$ cat src/rtl/jtkicker_arb_pkg.sv
// jtkicker_arb_pkg: shared widths, FSM states and the
// round-robin helper for the Kicker SDRAM read arbiter.
package jtkicker_arb_pkg;
  localparam int NSLOT = 4;
  localparam int AW = 22;
  localparam int DW = 16;

  typedef enum logic [1:0] {IDLE, REQ, WAIT} state_t;

  // k-th slot (k=1..3) visited after ptr in the 1..3 ring
  function automatic logic [1:0] rr_slot(
    input logic [1:0] ptr,
    input logic [1:0] k
  );
    logic [2:0] t;
    t = {1'b0, ptr} + {1'b0, k} - 3'd1;
    if (t >= 3'd3) t = t - 3'd3;
    return t[1:0] + 2'd1;
  endfunction
endpackage

$ cat src/rtl/jtkicker_sdram_arb_if.sv
// jtkicker_sdram_arb_if: SDRAM controller side of the arbiter.
// master = arbiter (req/addr out), slave = controller (ack/data out).
interface jtkicker_sdram_arb_if;
  import jtkicker_arb_pkg::*;
  logic          sdram_req;
  logic [AW-1:0] sdram_addr;
  logic          sdram_ack;
  logic          data_dst;
  logic          data_rdy;
  logic [DW-1:0] data_read;

  modport master (
    output sdram_req, sdram_addr,
    input  sdram_ack, data_dst, data_rdy, data_read
  );
  modport slave (
    input  sdram_req, sdram_addr,
    output sdram_ack, data_dst, data_rdy, data_read
  );
endinterface

$ cat src/rtl/jtkicker_arb_slot.sv
// jtkicker_arb_slot: one-word cache per requester. Ports: cs/addr in,
// need/ok/dout out, fill (we/fill_addr/fill_data), clr. JTKICKER_ARB_KEEP_EN.
module jtkicker_arb_slot
  import jtkicker_arb_pkg::*;
(
  input  logic          clk,
  input  logic          rst,
  input  logic          cs,
  input  logic [AW-1:0] addr,
  input  logic          clr,
  input  logic          we,
  input  logic [AW-1:0] fill_addr,
  input  logic [DW-1:0] fill_data,
  output logic          need,
  output logic          ok,
  output logic [DW-1:0] dout
);
  logic [AW-1:0] tag;
  logic [DW-1:0] data;
  logic          valid;
  logic          rise;
  logic          hit;
  logic          fill_hit;

`ifdef JTKICKER_ARB_KEEP_EN
  assign rise = 1'b0;
`else
  logic cs_d;
  always_ff @(posedge clk) begin
    if (rst) cs_d <= 1'b0;
    else     cs_d <= cs;
  end
  // a fresh request never trusts the old entry
  assign rise = cs & ~cs_d;
`endif

  assign hit = cs & valid & ~rise & ~clr & (tag == addr);
  // bypass so ok rises the cycle after data_rdy
  assign fill_hit = cs & we & ~clr & (fill_addr == addr);
  assign need = cs & ~hit;

  always_ff @(posedge clk) begin
    if (rst) begin
      tag   <= '0;
      data  <= '0;
      valid <= 1'b0;
      ok    <= 1'b0;
      dout  <= '0;
    end else begin
      if (we) begin
        tag  <= fill_addr;
        data <= fill_data;
      end
      if (clr)       valid <= 1'b0;
      else if (we)   valid <= 1'b1;
      else if (rise) valid <= 1'b0;
      ok   <= hit | fill_hit;
      dout <= we ? fill_data : data;
    end
  end
endmodule

$ cat src/rtl/jtkicker_sdram_arb.sv
// jtkicker_sdram_arb: 4-slot SDRAM read arbiter, slot 0 fixed priority,
// slots 1-3 round-robin. Ports: clk, rst, downloading, slotN_*, bus.
module jtkicker_sdram_arb
  import jtkicker_arb_pkg::*;
#(
  parameter logic [AW-1:0] SLOT0_OFFSET = 22'h0,
  parameter logic [AW-1:0] SLOT1_OFFSET = 22'h0,
  parameter logic [AW-1:0] SLOT2_OFFSET = 22'h0,
  parameter logic [AW-1:0] SLOT3_OFFSET = 22'h0
) (
  input  logic          clk,
  input  logic          rst,
  input  logic          downloading,
  input  logic          slot0_cs,
  input  logic [AW-1:0] slot0_addr,
  output logic          slot0_ok,
  output logic [DW-1:0] slot0_dout,
  input  logic          slot1_cs,
  input  logic [AW-1:0] slot1_addr,
  output logic          slot1_ok,
  output logic [DW-1:0] slot1_dout,
  input  logic          slot2_cs,
  input  logic [AW-1:0] slot2_addr,
  output logic          slot2_ok,
  output logic [DW-1:0] slot2_dout,
  input  logic          slot3_cs,
  input  logic [AW-1:0] slot3_addr,
  output logic          slot3_ok,
  output logic [DW-1:0] slot3_dout,
  jtkicker_sdram_arb_if.master bus
);
  logic [NSLOT-1:0] cs, need, ok, inflight, cand, we;
  logic [AW-1:0]    addr [NSLOT];
  logic [AW-1:0]    offs [NSLOT];
  logic [DW-1:0]    dout [NSLOT];

  state_t        st, st_nx;
  logic [1:0]    gnt, gnt_nx, rr_ptr, s;
  logic          gnt_vld, take, fill;
  logic [AW-1:0] fetch_addr, req_addr;
  logic          req_q;
  logic          unused_dst;

  assign cs = {slot3_cs, slot2_cs, slot1_cs, slot0_cs};
  assign addr[0] = slot0_addr;
  assign addr[1] = slot1_addr;
  assign addr[2] = slot2_addr;
  assign addr[3] = slot3_addr;
  assign offs[0] = SLOT0_OFFSET;
  assign offs[1] = SLOT1_OFFSET;
  assign offs[2] = SLOT2_OFFSET;
  assign offs[3] = SLOT3_OFFSET;
  assign {slot3_ok, slot2_ok, slot1_ok, slot0_ok} = ok;
  assign slot0_dout = dout[0];
  assign slot1_dout = dout[1];
  assign slot2_dout = dout[2];
  assign slot3_dout = dout[3];

  assign fill = (st == WAIT) & bus.data_rdy;
  assign take = (st == IDLE) & ~downloading & gnt_vld;
  assign bus.sdram_req  = req_q;
  assign bus.sdram_addr = req_addr;
  assign unused_dst = bus.data_dst;

  for (genvar i = 0; i < NSLOT; i++) begin : g_slot
    assign we[i] = fill & (gnt == 2'(i));
    jtkicker_arb_slot u_slot (
      .clk       (clk),
      .rst       (rst),
      .cs        (cs[i]),
      .addr      (addr[i]),
      .clr       (downloading),
      .we        (we[i]),
      .fill_addr (fetch_addr),
      .fill_data (bus.data_read),
      .need      (need[i]),
      .ok        (ok[i]),
      .dout      (dout[i])
    );
  end

  always_comb begin
    inflight = '0;
    for (int i = 0; i < NSLOT; i++)
      inflight[i] = (st != IDLE) && (gnt == 2'(i));
    cand = need & ~inflight;
    gnt_vld = 1'b0;
    gnt_nx = gnt;
    s = 2'd0;
    if (cand[0]) begin
      gnt_vld = 1'b1;
      gnt_nx = 2'd0;
    end else begin
      // descending so the earliest slot in ring order wins
      for (int k = 3; k >= 1; k--) begin
        s = rr_slot(rr_ptr, 2'(k));
        if (cand[s]) begin
          gnt_vld = 1'b1;
          gnt_nx = s;
        end
      end
    end
  end

  always_comb begin
    st_nx = st;
    unique case (st)
      IDLE:    if (take) st_nx = REQ;
      REQ:     if (bus.sdram_ack) st_nx = WAIT;
      WAIT:    if (bus.data_rdy) st_nx = IDLE;
      default: st_nx = IDLE;
    endcase
  end

  always_ff @(posedge clk) begin
    if (rst) begin
      st         <= IDLE;
      gnt        <= 2'd0;
      rr_ptr     <= 2'd0;
      fetch_addr <= '0;
      req_q      <= 1'b0;
      req_addr   <= '0;
    end else begin
      st <= st_nx;
      if (take) begin
        gnt        <= gnt_nx;
        fetch_addr <= addr[gnt_nx];
        req_q      <= 1'b1;
        req_addr   <= addr[gnt_nx] + offs[gnt_nx];
        if (gnt_nx != 2'd0) rr_ptr <= gnt_nx;
      end
      if ((st == REQ) && bus.sdram_ack) req_q <= 1'b0;
    end
  end
endmodule
$ cat src/flat_wrapper.sv
// flat-port wrapper written by rule: the top's interface ports become plain ports
module jtkicker_sdram_arb_flat import jtkicker_arb_pkg::*;
#(
  parameter logic [AW-1:0] SLOT0_OFFSET = 22'h0,
  parameter logic [AW-1:0] SLOT1_OFFSET = 22'h0,
  parameter logic [AW-1:0] SLOT2_OFFSET = 22'h0,
  parameter logic [AW-1:0] SLOT3_OFFSET = 22'h0
)
  (clk, rst, downloading, slot0_cs, slot0_addr, slot0_ok, slot0_dout, slot1_cs, slot1_addr, slot1_ok, slot1_dout, slot2_cs, slot2_addr, slot2_ok, slot2_dout, slot3_cs, slot3_addr, slot3_ok, slot3_dout, bus_sdram_req, bus_sdram_addr, bus_sdram_ack, bus_data_dst, bus_data_rdy, bus_data_read);
  jtkicker_sdram_arb_if bus_i ();
  input  logic clk;
  input  logic rst;
  input  logic downloading;
  input  logic slot0_cs;
  input  logic [AW-1:0] slot0_addr;
  output logic slot0_ok;
  output logic [DW-1:0] slot0_dout;
  input  logic slot1_cs;
  input  logic [AW-1:0] slot1_addr;
  output logic slot1_ok;
  output logic [DW-1:0] slot1_dout;
  input  logic slot2_cs;
  input  logic [AW-1:0] slot2_addr;
  output logic slot2_ok;
  output logic [DW-1:0] slot2_dout;
  input  logic slot3_cs;
  input  logic [AW-1:0] slot3_addr;
  output logic slot3_ok;
  output logic [DW-1:0] slot3_dout;
  output wire logic [$bits(bus_i.sdram_req)-1:0] bus_sdram_req;
  output wire logic [$bits(bus_i.sdram_addr)-1:0] bus_sdram_addr;
  input wire logic [$bits(bus_i.sdram_ack)-1:0] bus_sdram_ack;
  input wire logic [$bits(bus_i.data_dst)-1:0] bus_data_dst;
  input wire logic [$bits(bus_i.data_rdy)-1:0] bus_data_rdy;
  input wire logic [$bits(bus_i.data_read)-1:0] bus_data_read;
  assign bus_sdram_req = bus_i.sdram_req;
  assign bus_sdram_addr = bus_i.sdram_addr;
  assign bus_i.sdram_ack = bus_sdram_ack;
  assign bus_i.data_dst = bus_data_dst;
  assign bus_i.data_rdy = bus_data_rdy;
  assign bus_i.data_read = bus_data_read;
  jtkicker_sdram_arb #(.SLOT0_OFFSET(SLOT0_OFFSET), .SLOT1_OFFSET(SLOT1_OFFSET), .SLOT2_OFFSET(SLOT2_OFFSET), .SLOT3_OFFSET(SLOT3_OFFSET)) u_core (.clk(clk), .rst(rst), .downloading(downloading), .slot0_cs(slot0_cs), .slot0_addr(slot0_addr), .slot0_ok(slot0_ok), .slot0_dout(slot0_dout), .slot1_cs(slot1_cs), .slot1_addr(slot1_addr), .slot1_ok(slot1_ok), .slot1_dout(slot1_dout), .slot2_cs(slot2_cs), .slot2_addr(slot2_addr), .slot2_ok(slot2_ok), .slot2_dout(slot2_dout), .slot3_cs(slot3_cs), .slot3_addr(slot3_addr), .slot3_ok(slot3_ok), .slot3_dout(slot3_dout), .bus(bus_i));
endmodule
$ cat config.mk
export PLATFORM = ihp-sg13g2
export DESIGN_NAME = jtkicker_sdram_arb_flat
export DESIGN_NICKNAME = d
export VERILOG_FILES = /design/src/rtl/jtkicker_arb_pkg.sv /design/src/rtl/jtkicker_sdram_arb_if.sv /design/src/rtl/jtkicker_arb_slot.sv /design/src/rtl/jtkicker_sdram_arb.sv /design/src/flat_wrapper.sv
export SDC_FILE = /design/constraint.sdc
export NUM_CORES = 1
export LEC_CHECK = 0
export ABC_CLOCK_PERIOD_IN_PS = 1900
export BUFFER_PORTS_ARGS = -buffer_cell sg13g2_buf_2
export CAP_MARGIN = 15
export CORE_MARGIN = 30
export CORE_UTILIZATION = 40
export DETAILED_ROUTE_END_ITERATION = 10
export PLACE_DENSITY = 0.63
export SYNTH_ARGS = -nofsm -noshare
export SYNTH_HDL_FRONTEND = slang
export SYNTH_HIERARCHICAL = 1
export SYNTH_SLANG_ARGS = --single-unit
export TNS_END_PERCENT = 30
$ cat constraint.sdc
create_clock -name clk -period 1.9 [get_ports clk]
set_clock_uncertainty 0.05 [all_clocks]
set_input_delay 0 -clock clk [delete_from_list [all_inputs] [get_ports clk]]
set_output_delay 0 -clock clk [all_outputs]
set_load 0.01 [all_outputs]
# Word level (Yosys, flattened, before mapping)
# Index checks and enable logic that the tools add are counted.
[classes]
add_sub_neg = 13
order_cmp = 7
n_eq_ne = 16
muxes = 38
bitwise_logic = 63
n_reduce_logical = 17
[op_table]
columns = ["op", "n"]
rows = [
  ["22-bit == test", 8],
  ["22-bit binary-select mux with 2-bit select", 2],
  ["22-bit 2-to-1 mux", 4],
  ["1-bit bitwise AND", 43],
  ["2-bit 2-to-1 mux", 13],
  ["22-bit adder", 1],
  ["1-bit 2-to-1 mux", 15],
  ["1-bit inverter", 13],
  ["2-bit nonzero test", 6],
  ["3-bit by 2-bit greater-or-equal comparator with 1-bit output (second input constant)", 3],
  ["2-bit by 3-bit < comparator with 1-bit output (second input constant)", 3],
  ["3-bit by 1-bit subtractor with 3-bit output (second input constant)", 3],
  ["2-bit by 1-bit adder with 2-bit output (second input constant)", 3],
  ["2-bit by 2-bit adder with 3-bit output (second input constant)", 2],
  ["1-bit binary-select mux with 2-bit select", 3],
  ["2-bit == test (second input constant)", 3],
  ["2-bit one-hot mux with 3 select lines", 1],
  ["2-bit subtractor (second input constant)", 3],
  ["1-bit logical AND", 5],
  ["4-bit bitwise AND", 1],
  ["2-bit by 1-bit == test with 1-bit output (second input constant)", 2],
  ["2-bit zero test", 2],
  ["2-bit inequality test (second input constant)", 2],
  ["4-bit inverter", 1],
  ["8 further kinds", 12],
]
[word_totals]
reg_bits = 215
input_bits = 114
output_inout_bits = 91
word_cells = 180

# Logic depth before layout (Yosys ltp)
# Gate-level depths: netlist of run 1.
[depth]
depth_word = 22
ltp_mapped = 13
mapped_depth_nobuf = 11

# Modules after synthesis
# The synthesis of run 1 kept the hierarchy.
[modules_own_cells]
columns = ["module", "n_inst", "cells_each", "area_per_inst_um2", "seq_area_each_um2"]
rows = [
  ["jtkicker_arb_slot", 4, 241, 3997.1, 2008.5],
  ["jtkicker_sdram_arb", 1, 284, 4000.8, 1420.7],
]

# Least setup slack after synthesis of run 1
# No wires, ideal clock.
[synth_timing]
path_type = "register to register"
startpoint = "register u_core.g_slot[3].u_slot.tag[0]"
endpoint = "register u_core.fetch_addr[0]"
setup_ns = 0.139
t_arrival_ns = 1.569
required_time_ns = 1.711
slack_ns = 0.142
stages_incl_launch_ff = 13
path_buffers = 2
period_less_slack_ns = 1.758
path_cell_list = "dfrbpq_1 xnor2_1 nand4_1 nor4_1 a21oi_1 nand3b_1 a21o_1 nand4_1 nand4_1 buf_4 buf_4 mux2_1 a221oi_1"
[synth_via]
elab_chain_cells = 15
word_cells_on_any_way = 24
cone_classes = "eq/ne: 1; mux: 17; bitwise: 6"
[synth_rtl]
columns = ["element", "line", "rtl"]
rows = [
  ["start: declaration", "jtkicker_arb_slot.sv:18", "logic [AW-1:0] tag;"],
  ["start signal: assignment", "jtkicker_arb_slot.sv:51", "tag <= fill_addr;"],
  ["22-bit == test (*)", "jtkicker_arb_slot.sv:37", "assign hit = cs & valid & ~rise & ~clr & (tag == addr);"],
  ["1-bit bitwise AND (*)", "jtkicker_arb_slot.sv:37", ""],
  ["1-bit inverter (*)", "jtkicker_arb_slot.sv:40", "assign need = cs & ~hit;"],
  ["1-bit bitwise AND (*)", "jtkicker_arb_slot.sv:40", ""],
  ["via u_core.need[3]", "jtkicker_sdram_arb.sv:32", "logic [NSLOT-1:0] cs, need, ok, inflight, cand, we;"],
  ["4-bit bitwise AND (*)", "jtkicker_sdram_arb.sv:86", "cand = need & ~inflight;"],
  ["1-bit binary-select mux with 2-bit select", "jtkicker_sdram_arb.sv:97", "if (cand[s]) begin"],
  ["1-bit 2-to-1 mux (not written as such)", "jtkicker_sdram_arb.sv:97", ""],
  ["2-bit 2-to-1 mux (3 in series)", "jtkicker_sdram_arb.sv:97", ""],
  ["2-bit 2-to-1 mux", "jtkicker_sdram_arb.sv:90", "if (cand[0]) begin"],
  ["2-bit inverter with 3-bit output (not written as such)", "jtkicker_sdram_arb.sv:127", "fetch_addr <= addr[gnt_nx];"],
  ["22-bit binary-select mux with 2-bit select", "jtkicker_sdram_arb.sv:127", ""],
  ["22-bit 2-to-1 mux (not written as such) (2 in series)", "jtkicker_sdram_arb.sv:127", ""],
  ["end signal: assignment", "jtkicker_sdram_arb.sv:127", ""],
  ["end: declaration", "jtkicker_sdram_arb.sv:40", "logic [AW-1:0] fetch_addr, req_addr;"],
]
# The timed path passes the listed nets; every way through them passes the cells marked *. The select of a mux whose other input is x is not followed.
# A chain may end at the register's enable or synchronous reset.

# Final worst setup path of run 1
[layout_timing]
startpoint = "register u_core.g_slot[2].u_slot.tag[0]"
endpoint = "register u_core.fetch_addr[12]"
[layout_via]
elab_chain_cells = 15
word_cells_on_any_way = 24
cone_classes = "eq/ne: 1; mux: 17; bitwise: 6"
[layout_rtl]
columns = ["element", "line"]
rows = [
  ["start: declaration", "jtkicker_arb_slot.sv:18"],
  ["start signal: assignment", "jtkicker_arb_slot.sv:51"],
  ["22-bit == test (*)", "jtkicker_arb_slot.sv:37"],
  ["1-bit bitwise AND (*)", "jtkicker_arb_slot.sv:37"],
  ["1-bit inverter (*)", "jtkicker_arb_slot.sv:40"],
  ["1-bit bitwise AND (*)", "jtkicker_arb_slot.sv:40"],
  ["via u_core.need[2]", "jtkicker_sdram_arb.sv:32"],
  ["4-bit bitwise AND (*)", "jtkicker_sdram_arb.sv:86"],
  ["1-bit binary-select mux with 2-bit select", "jtkicker_sdram_arb.sv:97"],
  ["1-bit 2-to-1 mux (not written as such)", "jtkicker_sdram_arb.sv:97"],
  ["2-bit 2-to-1 mux (3 in series)", "jtkicker_sdram_arb.sv:97"],
  ["2-bit 2-to-1 mux", "jtkicker_sdram_arb.sv:90"],
  ["2-bit inverter with 3-bit output (not written as such)", "jtkicker_sdram_arb.sv:127"],
  ["22-bit binary-select mux with 2-bit select", "jtkicker_sdram_arb.sv:127"],
  ["22-bit 2-to-1 mux (not written as such) (2 in series)", "jtkicker_sdram_arb.sv:127"],
]
# Marks and branches as above.

==> results of run 1 <==
==> cells in the mapped netlist, types with 17 or more instances <==
| master | number |
|---|---|
| sg13g2_a21oi_1 | 167 |
| sg13g2_a221oi_1 | 22 |
| sg13g2_buf_1 | 58 |
| sg13g2_dfrbpq_1 | 193 |
| sg13g2_inv_1 | 97 |
| sg13g2_mux2_1 | 44 |
| sg13g2_nand2_1 | 164 |
| sg13g2_nand2b_1 | 161 |
| sg13g2_nand4_1 | 39 |
| sg13g2_nor4_1 | 17 |
| sg13g2_o21ai_1 | 32 |
| sg13g2_xnor2_1 | 140 |
| sg13g2_xor2_1 | 36 |
==> path summary, 6_finish.rpt <==
path	start	end	slack [ps]	cells after the start
setup reg to reg	u_core/g_slot[2].u_slot/tag[0]$_SDFFE_PP0P_	u_core/fetch_addr[12]$_SDFFE_PP0P_	-50	13
setup / recovery	u_core/g_slot[2].u_slot/tag[0]$_SDFFE_PP0P_	u_core/fetch_addr[12]$_SDFFE_PP0P_	-50	13
hold reg to reg	u_core/g_slot[3].u_slot/data[12]$_SDFFE_PP0P_	u_core/g_slot[3].u_slot/data[12]$_SDFFE_PP0P_	260	2
hold / removal	slot1_addr[15]	u_core/fetch_addr[15]$_SDFFE_PP0P_	20	5
==> critical path, delay by kind of cell (launching register included) <==
| kind | cells | cell delay, ps |
|---|---|---|
| XOR/XNOR | 1 | 100 |
| buffers and inverters | 4 | 380 |
| flip-flops | 1 | 190 |
| AO/OA/AOI/OAI | 3 | 310 |
| multiplexers | 1 | 140 |
| AND/OR/NAND/NOR | 4 | 650 |
==> where the power goes <==
group | internal, mW | switching, mW | total, mW
combinational | 0.619 | 0.585 | 1.20
sequential | 5.60 | 0.129 | 5.73
clock | 2.50 | 1.31 | 3.81
==> cell families after synthesis <==
logic type | Yosys count
and+or+nand+nor | 433
AOI/OAI and AO/OA | 226
DFF | 193
xor gates and xnor gates | 176
buffers and inverters | 171
muxes | 44
other | 5
==> routing by layer <==
metal / share of wire, % / wire length (um)
Metal2: 52 / 29200
Metal3: 43 / 24200
Metal4: 4.1 / 2280
Metal5: 0.057 / 32
==> area by class of cell <==
cell class / count / area [sq um]
Clock buffer: 49 / 1500
Clock inverter: 1 / 5.44
Fill cell: 2717 / 22100
Inverter: 97 / 530
Multi-Input combinational cell: 879 / 9450
Sequential cell: 193 / 9460
Tie cell: 193 / 1400
Timing Repair Buffer: 513 / 5370
==> sequential cells by signal (all words and copies together) (netlist names) <==
| name | count |
|---|---|
| u_core/rr_ptr | 2 |
| u_core/st | 2 |
| u_core/bus.sdram_req | 1 |
| u_core/fetch_addr | 22 |
| u_core/g_slot.u_slot/ok | 4 |
| u_core/gnt | 2 |
| u_core/g_slot.u_slot/cs_d | 4 |
| u_core/g_slot.u_slot/data | 64 |
| u_core/g_slot.u_slot/valid | 4 |
| u_core/g_slot.u_slot/tag | 88 |
==> through the flow <==
| step | total power, mW | instance area (sq um) | setup WS [ps] | std cells |
|---|---|---|---|---|
| finish | 10.7 | 27700 | -49.8 | 1925 |
| global route | 11.1 | 27700 | -216 | 1925 |
| CTS | 10.8 | 27600 | -51.0 | 1922 |
| detailed placement | 6.79 | 24100 | -183 | 1753 |
| global placement | 6.79 | 24100 | -148 | 1753 |
| floorplan | 6.31 | 21400 | 142 | 1436 |
==> repair_timing <==
item                                   in CTS  in global routing
resized for setup                          14                 10
cloned                                      0                  0
hold buffers                              117                  0
pin swaps                                  19                 16
endpoints found under the hold margin     107                  0
setup buffers                               2                  3
setup endpoints to repair                  27                 32
==> results.rst, run 1 <==
.. list-table::
   :header-rows: 1

   * - Metric
     - Value
   * - Headroom to the max-slew limit
     - 87.7%
   * - Cell Rows
     - 59
   * - Element type at the critical path start
     - register
   * - Status
     - finished, violations left
   * - Number of max-fanout violations in the final report
     - 1
   * - Critical Path, Cell by Cell
     - xnor2_1 -> nand4_1 -> nor4_2 -> a21oi_2 -> inv_2 -> a21oi_2 -> buf_1 -> nand4_1 -> nand4_1 -> buf_4 -> buf_8 -> mux2_1 -> a221oi_1
   * - Min-Delay Path Class
     - in -> reg
   * - CTS Sinks
     - 193
   * - Synth Warn #
     - 8
   * - Synth top area share
     - 47.3%
   * - Slew Limit Fails
     - 0
   * - Total DRC errors in the routed layout
     - 0
   * - Length of the first detailed-routing pass in iterations
     - 4
   * - Initial Util
     - 40.2%
   * - Total wirelength of the detailed-routed design
     - 55700 um
   * - Total power per unit cell area
     - 388 nW/um^2
   * - Worst setup path category
     - reg -> reg
   * - Leakage power
     - 1550 nW
   * - Hold violation count in the final report
     - 0
   * - Maximum number of pins on one net before global-route repair
     - 17
   * - Cell taking the most area after synthesis
     - sg13g2_dfrbpq_1
   * - X dimension of the die
     - 284 um
   * - Final layout net count
     - 2040
   * - Metal2 layer usage reported by global route
     - 22.3%
   * - Unrepaired setup endpoints after global routing
     - yes
   * - Finish-stage setup viols
     - 19
   * - Number of top-level design ports
     - 205
   * - Vias post-DR
     - 10600
   * - Main area contributors after synthesis
     - sg13g2_dfrbpq_1 (47%), sg13g2_xnor2_1 (10%), sg13g2_a21oi_1 (7.6%), sg13g2_nand2b_1 (7.3%), sg13g2_nand2_1 (6.0%)
   * - Skew-Pair Late Insertion Delay
     - 380 ps
   * - Worst-Margin Slew
     - 310 ps
   * - Violation count after the first detailed-routing iteration
     - 744
   * - Placed wire-length estimate after detailed placement
     - 44500 um
   * - Post-synth cell types
     - 28
   * - Wire length of the first global-routing pass
     - 81500 um
   * - Metal4 usage in global routing
     - 0.436%
   * - Max-capacitance violation count
     - 0
   * - Weighted congestion at the end of routability-driven global placement
     - 0.561
   * - Seq cells post-synth
     - 193
   * - Multiplexer area fraction after synthesis
     - 3.99%
   * - Biggest fanout along the worst timing path
     - 6
   * - WP data arrival
     - 2140 ps
   * - Number of antenna violations at the first check in global routing
     - 0
   * - Post-DR vias/cell
     - 5.51
   * - Violated checks
     - fanout limit, setup timing
   * - Cell with the largest stage delay on the worst path
     - sg13g2_nor4_2
   * - Final worst slack
     - -49.8 ps
   * - Number of buffers between clock root and the deepest sink
     - 3
   * - Remaining antenna violation count after routing
     - 0
   * - Clock buffer count from CTS
     - 49
   * - Dominant register cell in the synthesized netlist
     - sg13g2_dfrbpq_1
   * - Count of buffers from port buffering
     - 203
   * - Core occupancy in the finished layout
     - 55.7%
   * - Shortest clock period the worst path allows after layout
     - 1950 ps
   * - Most common cell after layout, fill and taps aside
     - sg13g2_buf_2
   * - Floorplan die height
     - 284 um
   * - Post-synthesis to final-layout area growth
     - 38.7%
   * - Final routed wire length divided by cell count
     - 28.9 um
   * - Die area
     - 80400 sq um
   * - Setup TNS Final
     - -518 ps
   * - Largest stage delay, worst path
     - 220 ps
   * - Fraction of the cycle the final worst path needs
     - 103%
   * - Worst vdd ir
     - 6670 uV
   * - Post-synthesis simple-gate area fraction
     - 18.9%
   * - Critical path's most frequent cell
     - sg13g2_nand4_1
   * - Fraction of layout instances using a drive strength above 1
     - 15.5%
   * - Worst Setup End Kind
     - register
   * - Buffer type at the clock tree root
     - sg13g2_buf_8
   * - Post-synthesis cell area
     - 20000 sq um
   * - Mapped Avg Cell Area
     - 16.0 sq um
   * - Core area
     - 49800 sq um
   * - Fraction of Metal3 tracks used by global routing
     - 14.2%
   * - Sequential fraction of the synthesis area
     - 47.3%
   * - Post-synthesis share of cell area spent on xor and xnor gates
     - 12.8%
   * - GR Util All Layers
     - 9.00%
   * - Vias in the first global route
     - 11000
   * - CTS tree
     - done
   * - Compound-cell area share of the yosys netlist
     - 10.9%
   * - Leading cell types in the layout, fill and taps excluded
     - sg13g2_buf_2 (208), sg13g2_tiehi (193), sg13g2_dfrbpq_1 (190)
   * - Dominant combinational cell family by area after synthesis
     - simple AND/OR/NAND/NOR gates
   * - Most used routing layer
     - Metal2
   * - Cells after synthesis
     - 1248
   * - Number of well taps
     - 0
   * - Reg clk slew, reported paths
     - 30 ps
   * - GR Overflow Total
     - 0
   * - Post-Route Hold Slack
     - 18.1 ps
   * - Peak clock frequency supported by timing
     - 0.513 GHz
   * - CTS H-Tree Depth
     - 5
   * - Required @ worst endpoint
     - 2090 ps
   * - Number of inserted diodes
     - 0
No activity file was read; power rests on OpenSTA's default activity.
==> run 2: changes to the inputs <==
--- a/config.mk
+++ b/config.mk
@@ -9,9 +9,9 @@
 export BUFFER_PORTS_ARGS = -buffer_cell sg13g2_buf_2
 export CAP_MARGIN = 15
 export CORE_MARGIN = 30
-export CORE_UTILIZATION = 40
+export CORE_UTILIZATION = 55
 export DETAILED_ROUTE_END_ITERATION = 10
-export PLACE_DENSITY = 0.63
+export PLACE_DENSITY = 0.82
 export SYNTH_ARGS = -nofsm -noshare
 export SYNTH_HDL_FRONTEND = slang
 export SYNTH_HIERARCHICAL = 1
==> results.rst, run 2 (same netlist as run 1, synthesis figures left out) <==
.. list-table::
   :header-rows: 1

   * - Metric
     - Value
   * - Status
     - finished, violations left (unchanged)
   * - Violated checks
     - fanout limit, setup timing (unchanged)
   * - Clock buffer count from CTS
     - 49 (unchanged)
   * - Slack of the worst reg-to-reg path
     - -490 ps (was -50 ps)
   * - GR Overflow Total
     - 0 (unchanged)
   * - GR Util All Layers
     - 12.8% (was 9.00%)
   * - Shortest clock period the worst path allows after layout
     - 2390 ps (was 1950 ps)
   * - Count of buffers from port buffering
     - 203 (unchanged)
   * - Post-DR vias/cell
     - 6.29 (was 5.51)
   * - Metal2 layer usage reported by global route
     - 33.0% (was 22.3%)
   * - Layout fillers
     - 1351 (was 2717)
   * - Total power
     - 10.9 mW (was 10.7 mW)
   * - Maximum number of pins on one net before global-route repair
     - 17 (unchanged)
   * - Most common cell after layout, fill and taps aside
     - sg13g2_buf_2 (unchanged)
   * - Finish-stage setup viols
     - 29 (was 19)
   * - Fraction of layout instances using a drive strength above 1
     - 16.4% (was 15.5%)
   * - DR WL Metal3
     - 25600 um (was 24200 um)
   * - Total DRC errors in the routed layout
     - 0 (unchanged)
   * - Detail Route Metal4 WL
     - 9380 um (was 2280 um)
   * - Wire length of the first global-routing pass
     - 90700 um (was 81500 um)
   * - Min-Delay Path Class
     - in -> reg (unchanged)
   * - Pre-CTS worst setup slack
     - -156 ps (was -183 ps)
   * - Number of standard cells in the layout, taps in and fillers out
     - 1947 (was 1925)
   * - WP data arrival
     - 2540 ps (was 2140 ps)
   * - Die area
     - 62800 sq um (was 80400 sq um)
   * - Number of max-fanout violations in the final report
     - 1 (unchanged)
   * - Hold violation count in the final report
     - 0 (unchanged)
   * - Unrepaired setup endpoints after global routing
     - yes (unchanged)
   * - Violation count after the first detailed-routing iteration
     - 1181 (was 744)
   * - Reg clk slew, reported paths
     - 30 ps (about the same)
   * - Detailed-routing wirelength on Metal2
     - 30200 um (was 29200 um)
   * - Number of antenna violations at the first check in global routing
     - 0 (unchanged)
   * - Required @ worst endpoint
     - 2060 ps (was 2090 ps)
   * - Core occupancy in the finished layout
     - 78.0% (was 55.7%)
   * - R2R depth
     - 13 (unchanged)
   * - Number of top-level design ports
     - 205 (unchanged)
   * - Sequential cell area in the final layout
     - 9470 sq um (was 9460 sq um)
   * - CTS tree
     - done (unchanged)
   * - Total wirelength of the detailed-routed design
     - 65400 um (was 55700 um)
   * - Initial Util
     - 55.6% (was 40.2%)
   * - Weighted congestion at the end of routability-driven global placement
     - 0.578 (was 0.561)
   * - Most used routing layer
     - Metal2 (unchanged)
   * - Worst Setup End Kind
     - register (unchanged)
   * - Worst-Margin Slew
     - 273 ps (was 310 ps)
   * - Length of the first detailed-routing pass in iterations
     - 5 (was 4)
   * - CTS Sinks
     - 193 (unchanged)
   * - Metal4 usage in global routing
     - 2.01% (was 0.436%)
   * - Leakage power
     - 729 nW (was 1550 nW)
   * - Worst setup path category
     - reg -> reg (unchanged)
   * - CTS H-Tree Depth
     - 5 (unchanged)
   * - Total power per unit cell area
     - 390 nW/um^2 (was 388 nW/um^2)
   * - Remaining antenna violation count after routing
     - 0 (unchanged)
   * - Buffer type at the clock tree root
     - sg13g2_buf_8 (unchanged)
   * - Top flop regs
     - u_core/g_slot.u_slot/tag: 88 flops, u_core/g_slot.u_slot/data: 64 flops, u_core/fetch_addr: 22 flops (unchanged)
   * - Reg-to-Reg Start
     - u_core/g_slot[2].u_slot/tag[18]$_SDFFE_PP0P_ (was u_core/g_slot[2].u_slot/tag[0]$_SDFFE_PP0P_)
   * - Fraction of the cycle the final worst path needs
     - 126% (was 103%)
   * - Headroom to the max-slew limit
     - 89.1% (was 87.7%)
   * - Biggest fanout along the worst timing path
     - 8 (was 6)
   * - Floorplan die height
     - 251 um (was 284 um)
   * - Vias in the first global route
     - 11700 (was 11000)
   * - Element type at the critical path start
     - register (unchanged)
   * - Setup TNS Final
     - -11010 ps (was -518 ps)
   * - Last element of the critical path
     - u_core/fetch_addr[14]$_SDFFE_PP0P_ (was u_core/fetch_addr[12]$_SDFFE_PP0P_)
   * - Worst vdd ir
     - 14800 uV (was 6670 uV)
   * - Peak clock frequency supported by timing
     - 0.419 GHz (was 0.513 GHz)
   * - Final worst slack
     - -488 ps (was -49.8 ps)
   * - Critical Path Source
     - u_core/g_slot[2].u_slot/tag[18]$_SDFFE_PP0P_ (was u_core/g_slot[2].u_slot/tag[0]$_SDFFE_PP0P_)
   * - Fraction of Metal3 tracks used by global routing
     - 18.1% (was 14.2%)
   * - Slew Limit Fails
     - 0 (unchanged)
   * - Core area
     - 35900 sq um (was 49800 sq um)
   * - Number of inserted diodes
     - 0 (unchanged)
   * - Leading cell types in the layout, fill and taps excluded
     - sg13g2_buf_2 (227), sg13g2_tiehi (193), sg13g2_dfrbpq_1 (184) (was sg13g2_buf_2 (208), sg13g2_tiehi (193), sg13g2_dfrbpq_1 (190))
   * - Number of buffers between clock root and the deepest sink
     - 3 (unchanged)
   * - Number of placed instances, taps included
     - 1738 (was 1753)
   * - Post-synthesis to final-layout area growth
     - 40.1% (was 38.7%)
   * - Final layout net count
     - 2062 (was 2040)
   * - Placed wire-length estimate after detailed placement
     - 43900 um (was 44500 um)
   * - Register name with the most flops
     - u_core/g_slot.u_slot/tag (unchanged)
   * - X dimension of the die
     - 251 um (was 284 um)
   * - Multi-input gate area
     - 9400 sq um (was 9450 sq um)
   * - Max-capacitance violation count
     - 0 (unchanged)
   * - Number of flip-flops under the largest register name
     - 88 (unchanged)
   * - Final routed wire length divided by cell count
     - 33.6 um (was 28.9 um)
   * - Skew-Pair Late Insertion Delay
     - 380 ps (about the same)
   * - Number of well taps
     - 0 (unchanged)
   * - R2R Path End
     - u_core/fetch_addr[14]$_SDFFE_PP0P_ (was u_core/fetch_addr[12]$_SDFFE_PP0P_)
   * - Cell Rows
     - 50 (was 59)
   * - Vias post-DR
     - 12200 (was 10600)
==> run 2: cell types whose count changed in the layout (fill, tap and decap cells not counted), sizes merged <==
cell	change
buf	+18
dlygate4sd3	+4
==> run 2: repair_timing <==
item,in CTS,in global routing
resized for setup,18,30
endpoints found under the setup margin,27,32
endpoints found under the hold margin,121,0
pin swaps,31,27
setup buffers,13,27
hold buffers,121,0
==> run 2: power by group <==
group,switching (mW),internal (mW)
combinational,0.691,0.658
clock,1.36,2.50
sequential,0.122,5.60
==> run 2: metal layers <==
metal | up-vias | part of all wire [%]
Metal5 | - | 0.22
Metal4 | 31 | 14
Metal3 | 1065 | 39
Metal2 | 5680 | 46
Metal1 | 5473 | -
==> run 2: critical path: stages (launching register included) <==
cell and delay, ps:
sg13g2_dfrbpq_1 200, sg13g2_xnor2_1 140, sg13g2_nand4_1 240, sg13g2_nor4_2 250, sg13g2_a21oi_2 140, sg13g2_buf_2 110, sg13g2_o21ai_1 70, sg13g2_or2_1 120
sg13g2_nand4_1 210, sg13g2_buf_2 160, sg13g2_buf_8 100, sg13g2_buf_16 80, sg13g2_mux2_1 130, sg13g2_a221oi_1 210
==> run 2: worst min path at each step <==
stage / start / to / slack [ps] / cells after the start
2_1_floorplan: rst / u_core/gnt[0]$_SDFFE_PP0P_ / 3 / 1
3_5_place_dp: bus_data_read[12] / u_core/g_slot[3].u_slot/data[12]$_SDFFE_PP0P_ / 160 / 3
5_1_grt: slot2_addr[2] / u_core/g_slot[2].u_slot/ok$_SDFF_PP0_ / 150 / 6
4_1_cts: slot2_addr[5] / u_core/g_slot[2].u_slot/ok$_SDFF_PP0_ / 70 / 6
3_3_place_gp: bus_data_read[12] / u_core/g_slot[2].u_slot/data[12]$_SDFFE_PP0P_ / 160 / 3
6_report: bus_data_read[14] / u_core/g_slot[3].u_slot/data[14]$_SDFFE_PP0P_ / 170 / 4
==> run 2: per-stage QoR <==
step	cell area, sq um	hold slack (ps)
after global routing	28000	152
after CTS	27700	71.7
after global placement	24000	156
final	28000	168
after floorplan	21400	2.72
after detailed placement	24000	163
==> run 2: cell type report <==
type	instances	share of cell area, %
clock buffers	49	5.37
clock inverters	1	0.0194
multi-input cells	879	33.6
inverters	97	1.89
flip-flops and latches	193	33.8
tie cells	193	5.00
repair buffers	535	20.3
